### config.mk
export PLATFORM = ihp-sg13g2
export DESIGN_NAME = uart_rx
export DESIGN_NICKNAME = d
export VERILOG_FILES = /design/src/rtl/uart_pkg.sv /design/src/rtl/uart_sync.sv /design/src/rtl/uart_rx.sv
export SDC_FILE = /design/constraint.sdc
export NUM_CORES = 1
export LEC_CHECK = 0
export BUFFER_PORTS_ARGS = -buffer_cell sg13g2_buf_2
export CAP_MARGIN = 5
export CELL_PAD_IN_SITES_DETAIL_PLACEMENT = 0
export CELL_PAD_IN_SITES_GLOBAL_PLACEMENT = 2
export CORE_ASPECT_RATIO = 1.4
export CORE_MARGIN = 17
export CORE_UTILIZATION = 40
export DETAILED_ROUTE_END_ITERATION = 8
export HOLD_SLACK_MARGIN = 0.03
export PLACE_DENSITY = 0.9
export SLEW_MARGIN = 15
export SYNTH_ARGS = -nofsm -noshare
export SYNTH_HDL_FRONTEND = slang
export SYNTH_HIERARCHICAL = 1
export SYNTH_SLANG_ARGS = --single-unit
### constraint.sdc
create_clock -name clk -period 2.41 [get_ports clk]
set_input_delay 0.6025 -clock clk [delete_from_list [all_inputs] [get_ports clk]]
set_output_delay 0.6025 -clock clk [all_outputs]
set_load 0.005 [all_outputs]
### src/rtl/uart_pkg.sv
// ============================================================
// Module : uart_pkg
// Shared UART receiver/transmitter state encoding and frame defaults.
// Rev    : 1.0
// ============================================================
`default_nettype none

package uart_pkg;

    localparam int c_data_bits_default  = 8;
    localparam int c_parity_en_default  = 0;
    localparam int c_parity_odd_default = 0;

    localparam logic [3:0] c_mid_tick  = 4'd7;
    localparam logic [3:0] c_last_tick = 4'd15;

    typedef enum logic [2:0] {
        ST_IDLE   = 3'd0,
        ST_START  = 3'd1,
        ST_DATA   = 3'd2,
        ST_PARITY = 3'd3,
        ST_STOP   = 3'd4
    } uart_state_t;

    function automatic logic parity_of(input logic [7:0] data);
        return ^data;
    endfunction

endpackage

`default_nettype wire

### src/rtl/uart_sync.sv
// ============================================================
// Module : uart_sync
// Two-flop synchronizer for the idle-high serial line.
// Rev    : 1.0
// ============================================================
`default_nettype none

module uart_sync (
    input  logic clk,
    input  logic reset,
    input  logic d,
    output logic q
);

    logic [1:0] r_sync;

    always_ff @(posedge clk or posedge reset) begin
        if (reset) begin
            r_sync <= 2'b11;
        end else begin
            r_sync <= {r_sync[0], d};
        end
    end

    assign q = r_sync[1];

endmodule

`default_nettype wire

### src/rtl/uart_rx.sv
// ============================================================
// Module : uart_rx
// 16x-oversampled UART receiver with ready/valid output and error flags.
// Rev    : 1.0
// ============================================================
`default_nettype none

module uart_rx
    import uart_pkg::*;
#(
    parameter int DATA_BITS  = c_data_bits_default,
    parameter int PARITY_EN  = c_parity_en_default,
    parameter int PARITY_ODD = c_parity_odd_default
) (
    input  logic       clk,
    input  logic       reset,
    input  logic       baud_x16_tick,
    input  logic       rx,
    input  logic       rx_ready,
    output logic [7:0] rx_data,
    output logic       rx_valid,
    output logic       parity_err,
    output logic       frame_err,
    output logic       overrun_err
);

    localparam logic [2:0] c_last_bit = 3'(DATA_BITS - 1);
    localparam logic       c_odd      = (PARITY_ODD != 0);
    localparam logic       c_par_en   = (PARITY_EN != 0);

    logic        w_rx_s;
    uart_state_t r_state;
    logic [3:0]  r_tick_cnt;
    logic [2:0]  r_bit_cnt;
    logic [7:0]  r_shift;
    logic        r_par_err;
    logic        r_stop_err;
    logic        r_frame_done;

    uart_sync u_sync (
        .clk   (clk),
        .reset (reset),
        .d     (rx),
        .q     (w_rx_s)
    );

    always_ff @(posedge clk or posedge reset) begin
        if (reset) begin
            r_state      <= ST_IDLE;
            r_tick_cnt   <= '0;
            r_bit_cnt    <= '0;
            r_shift      <= '0;
            r_par_err    <= 1'b0;
            r_stop_err   <= 1'b0;
            r_frame_done <= 1'b0;
        end else begin
            r_frame_done <= 1'b0;
            if (baud_x16_tick) begin
                case (r_state)
                    ST_IDLE: begin
                        if (!w_rx_s) begin
                            r_state    <= ST_START;
                            r_tick_cnt <= '0;
                        end
                    end
                    ST_START: begin
                        // Re-check mid start bit so short low glitches are ignored.
                        if (r_tick_cnt == c_mid_tick) begin
                            r_tick_cnt <= '0;
                            if (w_rx_s) begin
                                r_state <= ST_IDLE;
                            end else begin
                                r_state   <= ST_DATA;
                                r_bit_cnt <= '0;
                                r_shift   <= '0;
                                r_par_err <= 1'b0;
                            end
                        end else begin
                            r_tick_cnt <= r_tick_cnt + 4'd1;
                        end
                    end
                    ST_DATA: begin
                        r_tick_cnt <= r_tick_cnt + 4'd1;
                        if (r_tick_cnt == c_last_tick) begin
                            r_shift[r_bit_cnt] <= w_rx_s;
                            r_bit_cnt          <= r_bit_cnt + 3'd1;
                            if (r_bit_cnt == c_last_bit) begin
                                r_state <= c_par_en ? ST_PARITY : ST_STOP;
                            end
                        end
                    end
                    ST_PARITY: begin
                        r_tick_cnt <= r_tick_cnt + 4'd1;
                        if (r_tick_cnt == c_last_tick) begin
                            r_par_err <= (parity_of(r_shift) ^ w_rx_s) != c_odd;
                            r_state   <= ST_STOP;
                        end
                    end
                    ST_STOP: begin
                        r_tick_cnt <= r_tick_cnt + 4'd1;
                        if (r_tick_cnt == c_last_tick) begin
                            r_stop_err   <= ~w_rx_s;
                            r_frame_done <= 1'b1;
                            r_state      <= ST_IDLE;
                        end
                    end
                    default: r_state <= ST_IDLE;
                endcase
            end
        end
    end

    // A completed frame wins over a simultaneous handshake; it is dropped only if the slot stays occupied.
    always_ff @(posedge clk or posedge reset) begin
        if (reset) begin
            rx_data     <= '0;
            rx_valid    <= 1'b0;
            parity_err  <= 1'b0;
            frame_err   <= 1'b0;
            overrun_err <= 1'b0;
        end else begin
            overrun_err <= 1'b0;
            if (r_frame_done) begin
                if (!rx_valid || rx_ready) begin
                    rx_data    <= r_shift;
                    parity_err <= r_par_err;
                    frame_err  <= r_stop_err;
                    rx_valid   <= 1'b1;
                end else begin
                    overrun_err <= 1'b1;
                end
            end else if (rx_valid && rx_ready) begin
                rx_valid <= 1'b0;
            end
        end
    end

endmodule

`default_nettype wire

# After elaboration in Yosys (flattened, before gate mapping)
# Cells that the tools add are included.
# W data, S select, Z words.
[word_totals]
regBits = 35
in_bits = 5
out_inout_bits = 12
word_cells = 86
[op_classes]
addsub = 2
magnitude_cmp = 2
eq_ne = 15
n_mux = 34
bitwise_logic = 2
n_reduce_logical = 18
[op_table]
columns = ["cell", "n"]
rows = [
  ["$mux W3", 9],
  ["$mux W8", 3],
  ["$pmux W8 S2", 1],
  ["$pmux W3 S5", 1],
  ["$ne A2 B2 Y1 const B", 7],
  ["$mux W1", 12],
  ["$pmux W4 S3", 1],
  ["$reduce_and A5 Y1", 2],
  ["$bwmux W8", 1],
  ["$mux W4", 2],
  ["$reduce_xor A8 Y1", 1],
  ["$reduce_and A7 Y1", 1],
  ["$eq A3 B2 Y1 const B", 2],
  ["$eq A3 B3 Y1 const B", 2],
  ["$pmux W3 S2", 1],
  ["$reduce_and A3 Y1", 2],
  ["$reduce_bool A2 Y1", 3],
  ["$add A4 B1 Y4 const B", 1],
  ["$eq A4 B3 Y1 const B", 1],
  ["$eq A4 B4 Y1 const B", 1],
  ["$lt A3 B4 Y1 const B", 1],
  ["$reduce_and A2 Y1", 2],
  ["$add A3 B1 Y3 const B", 1],
  ["$demux W1 S3", 1],
  ["13 further kinds", 14],
]

# Depth between registers and ports, before layout
# Gate-level depths: netlist (run 1).
[logic_depth]
depth_word = 7
mapped_depth = 7
depth_no_buf = 6

# By module
# Netlist (run 1), hierarchy kept.
[by_module_without_submodules]
columns = ["mod", "instances", "cells_per_inst", "area_per_inst_um2", "seq_area_each_um2"]
rows = [
  ["uart_rx", 1, 187, 3200.6, 1616.6],
  ["uart_sync", 1, 5, 119.8, 98.0],
]

# Least setup slack after synthesis (run 1)
# OpenSTA, ideal clock, no wires.
[synth_path]
path_kind = "input-to-reg"
start = "input baud_x16_tick"
end = "register r_shift[3]"
setup_time_ns = 0.130
arrival_ns = 1.257
required_time_ns = 2.280
setup_slack_ns = 1.022
cell_stages = 5
n_path_buf = 1
cell_sequence = "and4_1 nand4_1 or3_1 buf_4 o21ai_1"
[synth_via]
elab_chain_cells = 1
[synth_lines]
columns = ["item", "line_no", "text"]
rows = [
  ["start: declaration", "uart_rx.sv:17", "input logic baud_x16_tick,"],
  ["$reduce_and A5 Y1 (no source line)", "-", ""],
  ["end signal: indexed assignment", "uart_rx.sv:85", "r_shift[r_bit_cnt] <= w_rx_s;"],
  ["end: declaration", "uart_rx.sv:35", "logic [7:0] r_shift;"],
]
# No other way between the ends.
# A chain may end at the register's enable or synchronous reset.

# Worst setup path in the final report (run 1)
[layout_path]
start = "input baud_x16_tick"
end = "register r_shift[5]"
# The elaborated chain is that of the path after synthesis.

==> results of run 1 <==
[report_power, final]
group	switching (mW)	internal [mW]
registers	0.0265	0.849
logic	0.178	0.118
clock network	0.133	0.143
[path summary, 6_finish.rpt]
path | start | endpoint | cells after the start
setup / recovery | baud_x16_tick | r_shift[5] | 6
hold / removal | u_sync/r_sync[0] | u_sync/r_sync[1] | 0
setup reg to reg | r_state[1] | r_tick_cnt[3] | 6
hold reg to reg | u_sync/r_sync[0] | u_sync/r_sync[1] | 0
max in group asynchronous | reset | rx_valid | 4
min in group asynchronous | reset | u_sync/r_sync[0] | 2
[metrics by stage]
stage	cell area [µm²]	instances	utilization [%]
2_1_floorplan	3320	192	-
3_5_place_dp	3440	210	42.5
6_report	3590	224	44.5
5_1_grt	3590	224	44.5
3_3_place_gp	3440	210	42.5
4_1_cts	3590	224	44.5
[worst max-delay path: cells and delay by family]
kind                   cells  cell delay, ps
AOI/OAI and AO/OA          2             210
buffers and inverters      2             300
and+or+nand+nor            2             490
[flip-flops by register name (all words and copies together), names as in the netlist, 2 cells and up]
signal,count
r_tick_cnt,4
r_bit_cnt,3
r_shift,8
u_sync/r_sync,2
r_state,3
rx_data,8
[cell type report]
type                    instances  area [µm²]
multi-input cells             134        1410
fillers                       498        4480
flip-flops and latches         35        1710
repair buffers                 30         247
inverters                      11        65.3
clock buffers                   9         131
clock inverters                 5        27.2
[kinds of logic (layout without fill, tap and decap cells)]
group,Yosys count,after routing,synth area share [%]
compound gates,46,46,13.2
xor+xnor,7,7,3.06
buf+inv,23,55,5.90
flops,35,35,51.6
mux,15,15,8.20
simple gates,66,66,18.0
[layer usage]
metal / wire length [µm] / vias up / global-route usage, %
Metal2: 2980 / 607 / 14.5
Metal5: 0 / - / 0
Metal1: - / 746 / -
Metal3: 1940 / 8 / 6.55
Metal4: 41 / 0 / 0
[layout by cell type, fill, tap and decap left out, types with 2 or more instances in the layout]
cell type	n
sg13g2_a21oi_1	10
sg13g2_a221oi_1	2
sg13g2_and2_1	2
sg13g2_and4_1	2
sg13g2_buf_1	14
sg13g2_buf_2	16
sg13g2_buf_4	9
sg13g2_dfrbpq_1	35
sg13g2_inv_1	13
sg13g2_inv_2	3
sg13g2_mux2_1	15
sg13g2_nand2_1	12
sg13g2_nand2b_1	8
sg13g2_nand3_1	4
sg13g2_nand3b_1	2
sg13g2_nand4_1	3
sg13g2_nor2_1	10
sg13g2_nor2b_1	13
sg13g2_nor3_1	3
sg13g2_o21ai_1	31
sg13g2_or2_1	3
sg13g2_or3_1	2
sg13g2_xnor2_1	6
==> flow_metrics.py, run 1 <==
metrics = {
    "status": {
        "run_status": "finished clean",
    },
    "synthesis": {
        "yosysSeqAreaShare_pct": 51.6,
        "yosysTopAreaCell": "sg13g2_dfrbpq_1",
        "post-synth-top-area-fraction_pct": 51.6,
        "synth.lib_cells_used.distinct": 30,
        "ys.flop_type": "sg13g2_dfrbpq_1",
        "synthesis.area_per_instance_um2": 17.3,
        "synth.most_common_cell": "sg13g2_dfrbpq_1",
        "synthesis.yosys.warnings": 4,
        "register_bit_count_reported_by_yosys": 35,
        "syn-instance-count": 192,
        "mappedNetlistNets": 197,
        "post_synth_most_frequent_cells": "35 x sg13g2_dfrbpq_1, 31 x sg13g2_o21ai_1, 15 x sg13g2_mux2_1",
        "ys_top_cells_by_area": "sg13g2_dfrbpq_1 52%, sg13g2_o21ai_1 8.5%, sg13g2_mux2_1 8.2%",
        "post_synth_instance_area_um2": 3320,
    },
    "global_route": {
        "grt_pass1_wl_mm": 8.39,
        "grtUsageTotal_pct": 4.98,
        "overflow": 0,
        "via_count_of_the_first_global_routing_pass": 1379,
        "pin_count_of_the_biggest_net_entering_global_routing": 9,
        "antenna_found_initial": 0,
    },
    "cts": {
        "post-cts-setup-buffer-count": 0,
        "cts.repair.resized": 0,
        "clock-root-buffer": "sg13g2_buf_4",
        "number_of_clock_buffers_inserted_by_tritoncts": 9,
        "clk_pin_slew_ps": 40,
        "clock_sink_count": 35,
        "cts-htree-levels": 3,
        "clock_latency_ps": 220,
        "cts_tree": "done",
        "cts-hold-fix-buffers": 0,
        "cts_max_path_buffers": 2,
    },
    "worst_setup_path": {
        "arrival_ps": 1600,
        "cp_slowest_cell": "sg13g2_nand4_1",
        "worst_setup_path_start_kind": "primary input",
        "max_stage_delay_ps": 280,
        "critical_path_class": "primary input to register",
        "endpoint_kind": "register",
        "worstPathCellList": "buf_2 > and4_1 > nand4_1 > buf_1 > o21ai_1 > o21ai_1",
        "worstPathRequired_ps": 2510,
        "ff2ff_setup_slack_ps": 980,
        "path_max_fanout": 8,
        "most_frequent_cell_on_the_critical_path": "sg13g2_o21ai_1",
    },
    "place": {
        "gp_routability_congestion": 0.464,
        "detail_placement_hpwl_mm": 3.66,
        "port_buffers": 16,
        "post-place-ws_ps": 700,
    },
    "die": {
        "initial_utilization_pct": 41.1,
        "core-area_um2": 8080,
        "n_tap_cell": 0,
        "overall_die_area_um2": 15700,
        "die-width_um": 111,
        "die_h_um": 142,
        "row_count": 28,
        "floorplan.io_pins": 17,
    },
    "run": {
        "maxCapViolations": 0,
    },
    "timing": {
        "finalHoldViolCount": 0,
        "drv_fanout": 0,
        "slew_viol_final": 0,
        "period_share_pct": 62.6,
        "hold_ws_ps": 198,
        "setup-tns-final_ps": 0,
        "finalSetupViolations": 0,
        "slew_headroom_pct": 85.9,
        "shortest_period_the_worst_path_allows_ps": 1510,
        "final.setup_skew_ps": 4.67,
        "worst_slack_ps": 901,
        "grt_setup_unrepaired": "no",
        "highest_achievable_clock_rate_mhz": 663,
        "tightestPinTransition_ps": 352,
    },
    "drt": {
        "drt-wirelength-per-cell_um": 22.2,
        "postRouteWirelength_mm": 4.96,
        "vias_per_cell": 6.08,
        "vias": 1361,
        "firstDrtPassIters": 4,
        "postRouteAntennaNets": 0,
        "remaining_drc_errors": 0,
        "initial_drt_markers": 90,
    },
    "worst_hold_path": {
        "min-delay-path-class": "register to register",
    },
    "finish": {
        "flow.area_growth_from_synthesis_pct": 8.25,
        "nNetsFinal": 226,
        "antenna-diode-count": 0,
        "layout-drive-gt1-share_pct": 12.9,
    },
    "power": {
        "power.static_leakage_nw": 295,
        "cellPowerDensity_nw_per_um2": 403,
        "fin_total_pwr_mw": 1.45,
        "max-vdd-ir-drop_uv": 1420,
    },
}
(Power assumes the default switching activity.)
==> run 2, diff against run 1 <==
==> constraint.sdc (replaced) <==
create_clock -name clk -period 1.45 [get_ports clk]
set_input_delay 0.3625 -clock clk [delete_from_list [all_inputs] [get_ports clk]]
set_output_delay 0.3625 -clock clk [all_outputs]
set_load 0.005 [all_outputs]
==> flow_metrics.py, run 2 (synthesis results as in run 1) <==
metrics = {
    "status": {
        "run_status": "finished clean",
    },
    "place": {
        "port_buffers": 16,
        "gp_routability_congestion": 0.465,
        "post-place-ws_ps": 152,
        "detail_placement_hpwl_mm": 3.94,
        "dp.cells": 219,
    },
    "drt": {
        "routedLengthmetal2_mm": 2.97,
        "dr_wl_metal4_um": 23,
        "firstDrtPassIters": 4,
        "remaining_drc_errors": 0,
        "postRouteWirelength_mm": 5.09,
        "postRouteAntennaNets": 0,
        "highest_metal_layer_used_by_the_detailed_router": "Metal4",
        "dr_wl_metal3_mm": 2.10,
        "drt-wirelength-per-cell_um": 21.9,
        "vias_per_cell": 6.08,
        "initial_drt_markers": 73,
        "vias": 1416,
    },
    "worst_hold_path": {
        "min-delay-path-class": "register to register",
        "min_from": "u_sync/r_sync[0]",
        "worst_hold_path.num_cells": 0,
        "worst_hold_endpoint": "u_sync/r_sync[1]",
    },
    "cts": {
        "clk_pin_slew_ps": 40,
        "cts_max_path_buffers": 2,
        "cts-hold-fix-buffers": 0,
        "post-cts-setup-buffer-count": 0,
        "number_of_clock_buffers_inserted_by_tritoncts": 9,
        "clock-root-buffer": "sg13g2_buf_4",
        "cts.repair.resized": 0,
        "cts_tree": "done",
        "cts-htree-levels": 3,
        "clock_latency_ps": 220,
        "clock_sink_count": 35,
    },
    "global_route": {
        "overflow": 0,
        "via_count_of_the_first_global_routing_pass": 1415,
        "grt_pass1_wl_mm": 8.29,
        "grtUsageTotal_pct": 4.86,
        "pin_count_of_the_biggest_net_entering_global_routing": 9,
        "antenna_found_initial": 0,
    },
    "finish": {
        "final_common_cell": "sg13g2_dfrbpq_1",
        "final_cell_count_no_fill": 233,
        "final_cell_mix": "35 x sg13g2_dfrbpq_1, 31 x sg13g2_o21ai_1, 21 x sg13g2_buf_1, 17 x sg13g2_buf_2, 15 x sg13g2_mux2_1",
        "antenna-diode-count": 0,
        "layout-drive-gt1-share_pct": 13.3,
        "flow.area_growth_from_synthesis_pct": 10.5,
        "largestRegisters": "r_shift (8), rx_data (8), r_tick_cnt (4)",
        "nNetsFinal": 235,
    },
    "power": {
        "power.static_leakage_nw": 290,
        "max-vdd-ir-drop_uv": 2720,
        "cellPowerDensity_nw_per_um2": 665,
    },
    "die": {
        "overall_die_area_um2": 15700,
        "n_tap_cell": 0,
        "row_count": 28,
        "core-area_um2": 8080,
        "floorplan.io_pins": 17,
        "die-width_um": 111,
        "die_h_um": 142,
        "initial_utilization_pct": 41.1,
    },
    "timing": {
        "worst_slack_ps": 270,
        "setup-tns-final_ps": 0,
        "tightestPinTransition_ps": 228,
        "grt_setup_unrepaired": "no",
        "highest_achievable_clock_rate_mhz": 848,
        "finalSetupViolations": 0,
        "period_share_pct": 81.4,
        "finalHoldViolCount": 0,
        "drv_fanout": 0,
        "final.setup_skew_ps": 5.20,
        "hold_ws_ps": 197,
        "slew_headroom_pct": 90.9,
        "slew_viol_final": 0,
        "shortest_period_the_worst_path_allows_ps": 1180,
    },
    "run": {
        "maxCapViolations": 0,
    },
    "worst_setup_path": {
        "path_max_fanout": 8,
        "worst-r2r-cell-count": 7,
        "crit-reg2reg-capture": "r_shift[1]",
        "endpoint_kind": "register",
        "worstReg2RegStart": "r_state[0]",
        "critical_path_class": "register to register",
        "arrival_ps": 1270,
        "worst_setup_path_start_kind": "register",
        "ff2ff_setup_slack_ps": 270,
        "worstPathRequired_ps": 1540,
    },
}
-- run 2: worst max path at each step --
stage	from	endpoint	slack (ps)	cells past startpoint
4_1_cts	r_state[0]	r_shift[1]	280	7
5_1_grt	r_state[0]	r_shift[1]	120	7
3_3_place_gp	baud_x16_tick	r_bit_cnt[2]	170	6
6_report	r_state[0]	r_shift[1]	270	7
3_5_place_dp	baud_x16_tick	r_shift[1]	150	7
2_1_floorplan	baud_x16_tick	r_shift[3]	300	5
-- run 2: per-layer routing --
metal	track usage, %	vias to the layer above
Metal4	0	0
Metal5	0	-
Metal1	-	767
Metal2	13.4	641
Metal3	6.94	8
-- run 2: final cells by class --
| type | count | area (µm²) |
|---|---|---|
| fillers | 504 | 4410 |
| flip-flops and latches | 35 | 1710 |
| multi-input cells | 134 | 1410 |
| repair buffers | 39 | 321 |
| clock buffers | 9 | 131 |
| inverters | 11 | 65.3 |
| clock inverters | 5 | 27.2 |
-- run 2: stage by stage --
stage	cell area (µm²)	util (%)	total power, mW
floorplan	3320	-	1.91
global placement	3510	43.5	1.99
detailed placement	3510	43.5	1.99
CTS	3670	45.4	2.45
global route	3670	45.4	2.57
finish	3670	45.4	2.44
-- run 2: critical path: stages, from the launching register on --
cell             delay [ps]
sg13g2_dfrbpq_1         230
sg13g2_nand2b_1         130
sg13g2_o21ai_1          120
sg13g2_nand4_1          160
sg13g2_buf_1            140
sg13g2_buf_4            110
sg13g2_o21ai_1          100
sg13g2_o21ai_1           60
-- run 2: power by group --
part           switching (mW)  internal, mW
clock                   0.223         0.237
sequential             0.0531          1.41
combinational           0.301         0.215
total                   0.577          1.86
==> run 3, diff against run 2 <==
--- a/config.mk
+++ b/config.mk
@@ -11,10 +11,10 @@
 export CELL_PAD_IN_SITES_GLOBAL_PLACEMENT = 2
 export CORE_ASPECT_RATIO = 1.4
 export CORE_MARGIN = 17
-export CORE_UTILIZATION = 40
+export CORE_UTILIZATION = 36
 export DETAILED_ROUTE_END_ITERATION = 8
 export HOLD_SLACK_MARGIN = 0.03
-export PLACE_DENSITY = 0.9
+export PLACE_DENSITY = 0.86
 export SLEW_MARGIN = 15
 export SYNTH_ARGS = -nofsm -noshare
 export SYNTH_HDL_FRONTEND = slang
==> constraint.sdc (replaced) <==
create_clock -name clk -period 1 [get_ports clk]
set_input_delay 0.25 -clock clk [delete_from_list [all_inputs] [get_ports clk]]
set_output_delay 0.25 -clock clk [all_outputs]
set_load 0.005 [all_outputs]
==> flow_metrics.py, run 3 (synthesis results as in run 1) <==
metrics = {
    "status": {
        "run_status": "finished with violations",
        "violated_checks": "negative setup slack",
    },
    "global_route": {
        "pin_count_of_the_biggest_net_entering_global_routing": 9,
        "antenna_found_initial": 0,
        "via_count_of_the_first_global_routing_pass": 1570,
        "overflow": 0,
        "grt_pass1_wl_mm": 9.08,
        "grtUsageTotal_pct": 4.85,
    },
    "worst_setup_path": {
        "worstPathCellList": "buf_1 > o21ai_1 > nand4_1 > buf_2 > buf_4 > o21ai_1 > o21ai_1",
        "worst-r2r-cell-count": 7,
        "worstPathRequired_ps": 1110,
        "cp_slowest_cell": "sg13g2_dfrbpq_2",
        "worst_setup_path_start_kind": "register",
        "endpoint_kind": "register",
        "critical_path_class": "register to register",
        "max_stage_delay_ps": 200,
        "path_max_fanout": 6,
        "most_frequent_cell_on_the_critical_path": "sg13g2_o21ai_1",
        "arrival_ps": 1160,
    },
    "cts": {
        "clk_pin_slew_ps": 40,
        "cts-htree-levels": 3,
        "clock_sink_count": 35,
        "clock-root-buffer": "sg13g2_buf_4",
        "clock_latency_ps": 220,
        "cts_tree": "done",
        "cts_max_path_buffers": 2,
        "number_of_clock_buffers_inserted_by_tritoncts": 9,
    },
    "drt": {
        "initial_drt_markers": 94,
        "postRouteWirelength_mm": 5.53,
        "vias_per_cell": 5.44,
        "drt-wirelength-per-cell_um": 20.3,
        "vias": 1481,
        "postRouteAntennaNets": 0,
        "remaining_drc_errors": 0,
        "firstDrtPassIters": 4,
    },
    "power": {
        "max-vdd-ir-drop_uv": 5900,
        "fin_total_pwr_mw": 3.80,
        "power.static_leakage_nw": 318,
        "cellPowerDensity_nw_per_um2": 941,
    },
    "die": {
        "floorplan.io_pins": 17,
        "core-area_um2": 8840,
        "row_count": 29,
        "n_tap_cell": 0,
        "overall_die_area_um2": 17000,
        "initial_utilization_pct": 37.6,
        "die-width_um": 115,
        "die_h_um": 148,
    },
    "timing": {
        "tightestPinTransition_ps": 211,
        "hold_ws_ps": 132,
        "slew_viol_final": 0,
        "final.setup_skew_ps": 4.13,
        "grt_setup_unrepaired": "yes",
        "worst_slack_ps": -56.7,
        "setup-tns-final_ps": -755,
        "finalSetupViolations": 17,
        "drv_fanout": 0,
        "period_share_pct": 106,
        "shortest_period_the_worst_path_allows_ps": 1060,
        "slew_headroom_pct": 91.6,
        "finalHoldViolCount": 0,
        "highest_achievable_clock_rate_mhz": 946,
    },
    "run": {
        "maxCapViolations": 0,
    },
    "place": {
        "dp.cells": 253,
        "placed_cell_area_um2": 3800,
        "port_buffers": 16,
        "gp_routability_congestion": 0.459,
        "detail_placement_hpwl_mm": 4.23,
        "post-place-ws_ps": -200,
    },
    "finish": {
        "fill_cell_instance_count_of_the_final_layout": 541,
        "flow.area_growth_from_synthesis_pct": 21.7,
        "final_cell_count_no_fill": 272,
        "antenna-diode-count": 0,
        "final_common_cell": "sg13g2_buf_1",
        "largestRegisters": "r_shift (8), rx_data (8), r_tick_cnt (4)",
        "final_area_um2": 4040,
        "nNetsFinal": 274,
        "layout-drive-gt1-share_pct": 20.2,
        "final_core_util_pct": 45.7,
        "final_cell_mix": "43 x sg13g2_buf_1, 33 x sg13g2_dfrbpq_1, 31 x sg13g2_o21ai_1, 30 x sg13g2_buf_2, 15 x sg13g2_mux2_1",
    },
    "worst_hold_path": {
        "worst_hold_path.num_cells": 2,
        "min-delay-path-class": "primary input to register",
    },
}
run 3: cell count changes in the layout (fill, tap and decap cells not counted), moves of 2 or more:
| cell | previous run | this run |
|---|---|---|
| sg13g2_buf_1 | 21 | 43 |
| sg13g2_buf_2 | 17 | 30 |
| sg13g2_buf_4 | 10 | 12 |
| sg13g2_buf_8 | 0 | 2 |
| sg13g2_dfrbpq_1 | 35 | 33 |
| sg13g2_dfrbpq_2 | 0 | 2 |
run 3: layout make-up:
type | count | area (µm²) | area share [%]
multi-input combinational | 134 | 1420 | 35.2
timing repair buffer | 78 | 675 | 16.7
inverter | 11 | 67.1 | 1.66
sequential | 35 | 1720 | 42.5
clock inverter | 5 | 27.2 | 0.674
clock buffer | 9 | 131 | 3.23
run 3: worst max-delay path, delay by kind of cell (launching register included):
kind                   cells  cell delay, ps
buffers and inverters      3             310
DFF                        1             200
AOI/OAI and AO/OA          3             260
and+or+nand+nor            1             160
run 3: final timing paths:
check / from / to / slack (ps)
setup / recovery: r_state[1] / r_shift[5] / -60
hold / removal: rx / u_sync/r_sync[0] / 130
setup reg to reg: r_state[1] / r_shift[5] / -60
hold reg to reg: u_sync/r_sync[0] / u_sync/r_sync[1] / 200
max in group asynchronous: reset / r_stop_err / 410
min in group asynchronous: reset / u_sync/r_sync[0] / 240
run 3: power by group:
group	internal [mW]	switching (mW)	total, mW
combinational	0.503	0.513	1.02
clock	0.344	0.333	0.678
sequential	2.05	0.0552	2.11
total	2.90	0.902	3.80
run 3: per-layer routing:
| layer | GRT usage [%] | part of all wire, % | wire, µm | up-vias |
|---|---|---|---|---|
| Metal5 | 0 | 0 | 0 | - |
| Metal4 | 0 | 0.96 | 53 | 0 |
| Metal3 | 7.37 | 40 | 2190 | 14 |
| Metal2 | 12.5 | 59 | 3280 | 621 |
| Metal1 | - | - | - | 846 |
run 3: repair_timing:
item,CTS,global route
hold buffers,0,0
setup endpoints to repair,19,20
setup buffers,4,2
resized for setup,11,7
pin swaps,14,11
